--- src/rtl/tpu_pkg.sv ---
// Shared TPU constants and the packed row type.
//   TPU_DEPTH      : systolic array columns (lanes per result row)
//   TPU_NORM_WIDTH : width of one normalized lane
//   TPU_FIFO_DEPTH : default number of buffered aligned rows
package tpu_pkg;

    localparam int unsigned TPU_DEPTH      = 4;
    localparam int unsigned TPU_NORM_WIDTH = 8;
    localparam int unsigned TPU_FIFO_DEPTH = 4;

    // Lane c of a row sits at row[c], i.e. bits [TPU_NORM_WIDTH*c +: TPU_NORM_WIDTH].
    typedef logic [TPU_DEPTH-1:0][TPU_NORM_WIDTH-1:0] norm_row_t;

endpackage

--- src/rtl/tpu_output_deskew_if.sv ---
// Bundle between the array's bottom row, the deskew block and the pixel writer.
//   in_valid  : column-0 lane carries element 0 of a new row
//   norm_in   : bottom-row lanes, lane c at [NORM_WIDTH*c +: NORM_WIDTH]
//   row_out   : aligned row at the FIFO head (0 when empty)
//   row_valid : row_out holds a row
//   row_ready : consumer accepts the row on valid && ready
//   row_count : rows currently buffered
//   overflow  : sticky, a completed row was dropped while full
// slave = deskew block, master = producer/consumer side.
interface tpu_output_deskew_if
    import tpu_pkg::*;
#(
    parameter int unsigned DEPTH      = TPU_DEPTH,
    parameter int unsigned NORM_WIDTH = TPU_NORM_WIDTH,
    parameter int unsigned FIFO_DEPTH = TPU_FIFO_DEPTH
);

    logic                               in_valid;
    logic [NORM_WIDTH*DEPTH-1:0]        norm_in;
    logic [NORM_WIDTH*DEPTH-1:0]        row_out;
    logic                               row_valid;
    logic                               row_ready;
    logic [$clog2(FIFO_DEPTH+1)-1:0]    row_count;
    logic                               overflow;

    modport slave (
        input  in_valid, norm_in, row_ready,
        output row_out, row_valid, row_count, overflow
    );

    modport master (
        output in_valid, norm_in, row_ready,
        input  row_out, row_valid, row_count, overflow
    );

endinterface

--- src/rtl/sync_row_fifo.sv ---
// Synchronous FIFO of aligned rows with a registered head word.
//   clk, rst    : clock, synchronous active-high reset
//   i_push      : write request for i_push_data
//   i_pop       : read request (ignored when empty)
//   o_head      : registered head entry, 0 when empty
//   o_valid     : registered non-empty flag
//   o_count     : registered occupancy, 0..DEPTH
//   o_full      : occupancy == DEPTH
// A push while full is accepted only if a pop frees a slot on the same edge.
module sync_row_fifo #(
    parameter int unsigned WIDTH = 32,
    parameter int unsigned DEPTH = 4
) (
    input  logic                         clk,
    input  logic                         rst,
    input  logic                         i_push,
    input  logic [WIDTH-1:0]             i_push_data,
    input  logic                         i_pop,
    output logic [WIDTH-1:0]             o_head,
    output logic                         o_valid,
    output logic [$clog2(DEPTH+1)-1:0]   o_count,
    output logic                         o_full
);

    localparam int unsigned PW = $clog2(DEPTH);
    localparam int unsigned CW = $clog2(DEPTH+1);

    logic [WIDTH-1:0] r_mem [DEPTH];
    logic [PW-1:0]    r_wr_ptr;
    logic [PW-1:0]    r_rd_ptr;
    logic [CW-1:0]    r_count;
    logic [WIDTH-1:0] r_head;
    logic             r_valid;

    logic             w_empty;
    logic             w_full;
    logic             w_pop;
    logic             w_push;
    logic [PW-1:0]    w_rd_nxt;
    logic [CW-1:0]    w_count_nxt;
    logic [WIDTH-1:0] w_head_nxt;

    assign w_empty  = (r_count == '0);
    assign w_full   = (r_count == CW'(DEPTH));
    assign w_pop    = i_pop && !w_empty;
    assign w_push   = i_push && (!w_full || w_pop);
    assign w_rd_nxt = r_rd_ptr + PW'(1);

    // Next occupancy and next head word; the head mirrors mem[rd_ptr] but is kept in its own register.
    always_comb begin
        w_count_nxt = r_count;
        w_head_nxt  = r_head;
        if (w_push && !w_pop) begin
            w_count_nxt = r_count + CW'(1);
        end else if (w_pop && !w_push) begin
            w_count_nxt = r_count - CW'(1);
        end
        if (w_pop) begin
            // With a single entry the successor is the incoming row (or nothing).
            if (r_count == CW'(1)) begin
                w_head_nxt = w_push ? i_push_data : '0;
            end else begin
                w_head_nxt = r_mem[w_rd_nxt];
            end
        end else if (w_empty && w_push) begin
            w_head_nxt = i_push_data;
        end
    end

    // Pointer, occupancy and head registers.
    always_ff @(posedge clk) begin
        if (rst) begin
            r_wr_ptr <= '0;
            r_rd_ptr <= '0;
            r_count  <= '0;
            r_head   <= '0;
            r_valid  <= 1'b0;
        end else begin
            if (w_push) r_wr_ptr <= r_wr_ptr + PW'(1);
            if (w_pop)  r_rd_ptr <= w_rd_nxt;
            r_count <= w_count_nxt;
            r_head  <= w_head_nxt;
            r_valid <= (w_count_nxt != '0);
        end
    end

    // Storage array; contents are only read behind a valid pointer, so no reset.
    always_ff @(posedge clk) begin
        if (w_push) r_mem[r_wr_ptr] <= i_push_data;
    end

    assign o_head  = r_head;
    assign o_valid = r_valid;
    assign o_count = r_count;
    assign o_full  = w_full;

endmodule

--- src/rtl/tpu_output_deskew.sv ---
// Re-aligns the diagonal result wavefront from the systolic array's bottom row
// into packed rows and queues them for the pixel writer.
//   clk, rst : clock, synchronous active-high reset
//   bus      : tpu_output_deskew_if.slave (in_valid, norm_in, row_ready in;
//              row_out, row_valid, row_count, overflow out)
// Lane c of a row arrives c cycles after its in_valid pulse; it is delayed by
// DEPTH-1-c registers so all lanes meet when lane DEPTH-1 arrives.
module tpu_output_deskew
    import tpu_pkg::*;
#(
    parameter int unsigned DEPTH      = TPU_DEPTH,
    parameter int unsigned NORM_WIDTH = TPU_NORM_WIDTH,
    parameter int unsigned FIFO_DEPTH = TPU_FIFO_DEPTH
) (
    input  logic                clk,
    input  logic                rst,
    tpu_output_deskew_if.slave  bus
);

    localparam int unsigned RW = NORM_WIDTH * DEPTH;

    // w_vld[c] is high in the cycle lane c of some row is valid.
    logic [DEPTH-2:0]                  r_vld;
    logic [DEPTH-1:0]                  w_vld;
    logic [DEPTH-1:0][NORM_WIDTH-1:0]  w_row;

    logic [RW-1:0]                     w_head;
    logic                              w_valid;
    logic                              w_full;
    logic                              r_overflow;

    assign w_vld = {r_vld, bus.in_valid};

    // Shift register of in_valid tracking the wavefront across the lanes.
    always_ff @(posedge clk) begin
        if (rst) begin
            r_vld <= '0;
        end else begin
            r_vld <= w_vld[DEPTH-2:0];
        end
    end

    // Per-lane delay lines; each stage loads only when its row's lane is passing through.
    for (genvar c = 0; c < DEPTH - 1; c++) begin : g_lane
        localparam int N = int'(DEPTH) - 1 - c;
        logic [NORM_WIDTH-1:0] r_dly [N];

        always_ff @(posedge clk) begin
            if (rst) begin
                for (int j = 0; j < N; j++) r_dly[j] <= '0;
            end else begin
                if (w_vld[c]) r_dly[0] <= bus.norm_in[NORM_WIDTH*c +: NORM_WIDTH];
                for (int j = 1; j < N; j++) begin
                    if (w_vld[c+j]) r_dly[j] <= r_dly[j-1];
                end
            end
        end

        assign w_row[c] = r_dly[N-1];
    end

    assign w_row[DEPTH-1] = bus.norm_in[NORM_WIDTH*(DEPTH-1) +: NORM_WIDTH];

    sync_row_fifo #(
        .WIDTH (RW),
        .DEPTH (FIFO_DEPTH)
    ) u_fifo (
        .clk         (clk),
        .rst         (rst),
        .i_push      (w_vld[DEPTH-1]),
        .i_push_data (w_row),
        .i_pop       (bus.row_ready),
        .o_head      (w_head),
        .o_valid     (w_valid),
        .o_count     (bus.row_count),
        .o_full      (w_full)
    );

    // Sticky drop flag: full implies non-empty, so a pop happens exactly when row_ready is high.
    always_ff @(posedge clk) begin
        if (rst) begin
            r_overflow <= 1'b0;
        end else if (w_vld[DEPTH-1] && w_full && !bus.row_ready) begin
            r_overflow <= 1'b1;
        end
    end

    assign bus.row_valid = w_valid;
    assign bus.row_out   = w_valid ? w_head : '0;
    assign bus.overflow  = r_overflow;

endmodule

--- src/flat_wrapper.sv ---
// flat-port wrapper written by rule: the top's interface ports become plain ports
module tpu_output_deskew_flat import tpu_pkg::*;
#(
    parameter int unsigned DEPTH      = TPU_DEPTH,
    parameter int unsigned NORM_WIDTH = TPU_NORM_WIDTH,
    parameter int unsigned FIFO_DEPTH = TPU_FIFO_DEPTH
)
  (clk, rst, bus_in_valid, bus_norm_in, bus_row_ready, bus_row_out, bus_row_valid, bus_row_count, bus_overflow);
  tpu_output_deskew_if #(.DEPTH(DEPTH), .NORM_WIDTH(NORM_WIDTH), .FIFO_DEPTH(FIFO_DEPTH)) bus_i ();
  input  logic clk;
  input  logic rst;
  input wire logic [$bits(bus_i.in_valid)-1:0] bus_in_valid;
  input wire logic [$bits(bus_i.norm_in)-1:0] bus_norm_in;
  input wire logic [$bits(bus_i.row_ready)-1:0] bus_row_ready;
  output wire logic [$bits(bus_i.row_out)-1:0] bus_row_out;
  output wire logic [$bits(bus_i.row_valid)-1:0] bus_row_valid;
  output wire logic [$bits(bus_i.row_count)-1:0] bus_row_count;
  output wire logic [$bits(bus_i.overflow)-1:0] bus_overflow;
  assign bus_i.in_valid = bus_in_valid;
  assign bus_i.norm_in = bus_norm_in;
  assign bus_i.row_ready = bus_row_ready;
  assign bus_row_out = bus_i.row_out;
  assign bus_row_valid = bus_i.row_valid;
  assign bus_row_count = bus_i.row_count;
  assign bus_overflow = bus_i.overflow;
  tpu_output_deskew #(.DEPTH(DEPTH), .NORM_WIDTH(NORM_WIDTH), .FIFO_DEPTH(FIFO_DEPTH)) u_core (.clk(clk), .rst(rst), .bus(bus_i));
endmodule
--- config.mk ---
export PLATFORM = ihp-sg13g2
export DESIGN_NAME = tpu_output_deskew_flat
export DESIGN_NICKNAME = d
export VERILOG_FILES = /design/src/rtl/tpu_pkg.sv /design/src/rtl/tpu_output_deskew_if.sv /design/src/rtl/sync_row_fifo.sv /design/src/rtl/tpu_output_deskew.sv /design/src/flat_wrapper.sv
export SDC_FILE = /design/constraint.sdc
export NUM_CORES = 1
export LEC_CHECK = 0
export BUFFER_PORTS_ARGS = -buffer_cell sg13g2_buf_2
export CAP_MARGIN = 20
export CELL_PAD_IN_SITES_DETAIL_PLACEMENT = 1
export CELL_PAD_IN_SITES_GLOBAL_PLACEMENT = 2
export CORE_MARGIN = 20
export CORE_UTILIZATION = 44
export DETAILED_ROUTE_END_ITERATION = 12
export PLACE_DENSITY = 0.89
export SETUP_SLACK_MARGIN = 0.2
export SKIP_LAST_GASP = 1
export SLEW_MARGIN = 20
export SYNTH_ARGS = -nofsm -noshare
export SYNTH_HDL_FRONTEND = slang
export SYNTH_SLANG_ARGS = --single-unit
--- constraint.sdc ---
create_clock -name clk -period 1.71 [get_ports clk]
set_clock_uncertainty 0.2 [all_clocks]
set_input_delay 0.171 -clock clk [delete_from_list [all_inputs] [get_ports clk]]
set_output_delay 0.171 -clock clk [all_outputs]
set_load 0.1 [all_outputs]
==> summary.md <==
| Metric | Value |
|---|---|
| Number of vias after detailed routing | `6865` |
| Synth area leaders | `dfrbpq_1, mux2_1, mux4_1` |
| Setup-violating endpoint count in the final report | `0` |
| Count of max-cap constraint violations | `0` |
| Most used cells in the layout excluding fill and tap cells | `tiehi, dfrbpq_1, mux2_1` |
| Pin count of the biggest net entering global routing | `9` |
| Post-Place Worst Slack | `33.7 ps` |
| 1st-pass router iterations | `4` |
| DIE AREA | `61000 sq um` |
| Cell Rows | `54` |
| Die height | `approximately 250 um` |
| Footprint of the flip-flops and latches | `approximately 11000 sq um` |
| Number of nets at the end of the flow | `1262` |
| Leading area contributor after synthesis | `dfrbpq_1` |
| Antenna Diode Count | `0` |
| Mean area per synthesized cell | `22.5 sq um` |
| Crit-path max cell delay | `about 400 ps` |
| CTS H-tree depth | `2` |
| Cell chain of the critical path | `dlygate4sd3_1 -> buf_2 -> nand2_1 -> dlygate4sd3_1 -> a21oi_1 -> dlygate4sd3_1` |
| Area Overhead vs Synth | `24.2%` |
| Max frequency | `0.671 GHz` |
| Via density per instance | `5.60` |
| I/O pin cnt | `73` |
| Class of the most critical hold timing path | `input pin to register` |
| Distinct cell type count after synthesis | `29` |
| Slowest cell on crit path | `dlygate4sd3_1` |
| CTS Root Cell | `buf_8` |
| Total power density per cell area | `500 nW/um^2` |
| Multi-input logic area | `7040 sq um` |
| Maximum fanout count along the critical path | `1` |
| Final Max Slew Viols | `0` |
| Number of well taps | `0` |
| Number of instances in the synthesized netlist | `840` |
| Number of register bits inferred by synthesis | `220` |
| Worst-skew pair later-pin latency | `~300 ps` |
| Result of the run | `finished clean` |
| Data arrival time of the worst path | `1470 ps` |
| Leakage power total | `between 1000 and 1500 nW` |
| Fraction of final layout cells sized beyond drive strength 1 | `15.8%` |
| Min setup slack post-route | `219 ps` |
| Post-route setup TNS | `0 ps` |
| Capturing element type of the critical path | `register` |
| ANT nets after route | `0` |
| Yosys warning total | `1` |
| Area of the placeable core | `42100 sq um` |
| Total overflow reported by the global router | `0` |
| Number of antenna violations at the first check in global routing | `0` |
| DRC errors left | `0` |
| Cell area after layout | `~23000 sq um` |
| Total routing resource utilization after global routing | `7.48%` |
| R2R setup slack | `260 ps` |
| Area of the mapped netlist | `18900 sq um` |
| Setup repair after global routing missed its margin | `yes` |
| Count of buffers inserted at the top-level ports | `72` |
| TritonCTS clock tree | `built` |
| Count of clock tree sinks | `220` |
| Slew @ Worst Pin | `259 ps` |
| Kind of launch point of the worst setup path | `input pin` |
| Inserted Clock Buffers | `33` |
| Global-route wire length before repair | `54.4 mm` |
| Initial core utilization | `44.8%` |
| Total length of routed wires | `~34 mm` |
| Worst IR drop on VDD | `5.98 mV` |
| Core Util, Final | `between 50% and 60%` |
| Sequential cell area fraction in the yosys report | `a little under three fifths` |
| Period utilization | `87.2%` |
| Vias in the first global route | `7811` |
| Final-report hold violation count | `0` |
| Worst path required time | `1690 ps` |
| Most common cell after layout, fill and taps aside | `tiehi` |
| Horizontal die dimension | `247 um` |
| Area after DPL | `21000 sq um` |
| Buffers from clock root to sink, at most | `3` |
| Time the worst path needs with I/O delays and setup | `1490 ps` |
| Filler Cells Inserted | `between 2k and 3k` |
| Crit path top cell by count | `dlygate4sd3_1` |
| Max-fanout violation count | `0` |
| Kind of critical path | `input pin to register` |
| Post-synth top flop | `dfrbpq_1` |
| Wire per inst | `28.0 um` |
| Clock-pin slew of the registers on the worst-case setup and hold paths | `around 30 ps` |
| Relative max-transition margin | `between 80 and 90%` |
| Final HPWL DP | `between 20 and 30 mm` |
| DR iter-0 viols | `251` |
| Final weighted congestion of routability-driven global placement | `0.490` |
| Fraction of synthesized cell area taken by the top area cell type | `57.1%` |
## metal layers
metal / vias to the layer above / wire length (um) / track usage [%]
Metal1: 3706 / - / -
Metal2: 3094 / 19500 / 19.1
Metal3: 59 / 14600 / 11.6
Metal4: 6 / 252 / 0.0285
Metal5: - / 18 / 0
## layout make-up
type / count / area share (%)
Inverter: 7 / 0.163
Clock buffer: 33 / 5.92
Timing Repair Buffer: 231 / 11.0
Sequential cell: 220 / 46.0
Tie cell: 220 / 6.81
Clock inverter: 1 / 0.0465
Multi-Input combinational cell: 513 / 30.0
## kinds of logic after synthesis
family | after synthesis | share of synthesized area, %
other | 1 | 0.0385
XOR/XNOR | 4 | 0.308
multiplexers | 161 | 18.9
AO/OA/AOI/OAI | 153 | 9.00
buffers and inverters | 106 | 5.82
AND/OR/NAND/NOR | 195 | 8.81
flip-flops | 220 | 57.1
## cells in the mapped netlist, drive strengths merged, types with 4 or more instances
cell type  instances
nand2             51
nand3b             4
dfrbpq           220
o21ai             35
buf               99
mux4              32
a221oi            34
inv                7
nor2              40
nor2b              8
nand2b            49
a21oi             50
mux2             129
a21o              34
and2              32
## worst max-delay path, delay by kind of cell
| family | cells | cell delay, ps |
|---|---|---|
| AOI/OAI and AO/OA | 1 | 70 |
| buffers and inverters | 4 | 1190 |
| and+or+nand+nor | 1 | 40 |
## worst paths after layout
| kind | start | to | cells after the start |
|---|---|---|---|
| setup / recovery | bus_norm_in[3] | u_core.g_lane[0].r_dly[0][3]$_SDFFCE_PN0P_ | 6 |
| hold / removal | bus_in_valid | u_core.g_lane[0].r_dly[0][1]$_SDFFCE_PN0P_ | 4 |
| setup reg to reg | u_core.u_fifo.r_rd_ptr[0]$_SDFFE_PP0P_ | u_core.u_fifo.o_head[31]$_SDFFE_PP0P_ | 5 |
| hold reg to reg | u_core.bus.overflow$_SDFFE_PP0P_ | u_core.bus.overflow$_SDFFE_PP0P_ | 2 |
## stage by stage
stage	total power, mW	std cells	hold WS (ps)
2_1_floorplan	7.54	1059	73.5
3_3_place_gp	7.65	1139	79.9
3_5_place_dp	7.66	1139	86.4
4_1_cts	11.7	1222	31.9
5_1_grt	12.0	1225	44.8
6_report	11.7	1225	56.1
## registers in the layout, summed over array words and instances, names as in the netlist
register and count:
u_core.u_fifo.r_mem 128, u_core.g_lane.r_dly 48, u_core.u_fifo.o_head 32, u_core.r_vld 3
u_core.u_fifo.o_count 3, u_core.u_fifo.r_rd_ptr 2, u_core.u_fifo.r_wr_ptr 2, u_core.bus.overflow 1
u_core.u_fifo.o_valid 1
## power by group
part           total [mW]  switching [mW]  internal, mW
Sequential           7.23          0.0656          7.17
Combinational       0.443           0.216         0.227
Clock                4.03            1.45          2.59
## repair_timing
item                                    4_1_cts  5_1_grt
pin swaps                                     4        5
cloned                                        0        0
hold endpoints to repair                     59        0
endpoints found under the setup margin      140       80
hold buffers                                 39        0
setup buffers                                10        3
gates resized for setup                      21       35
No activity file was read; power rests on OpenSTA's default activity.
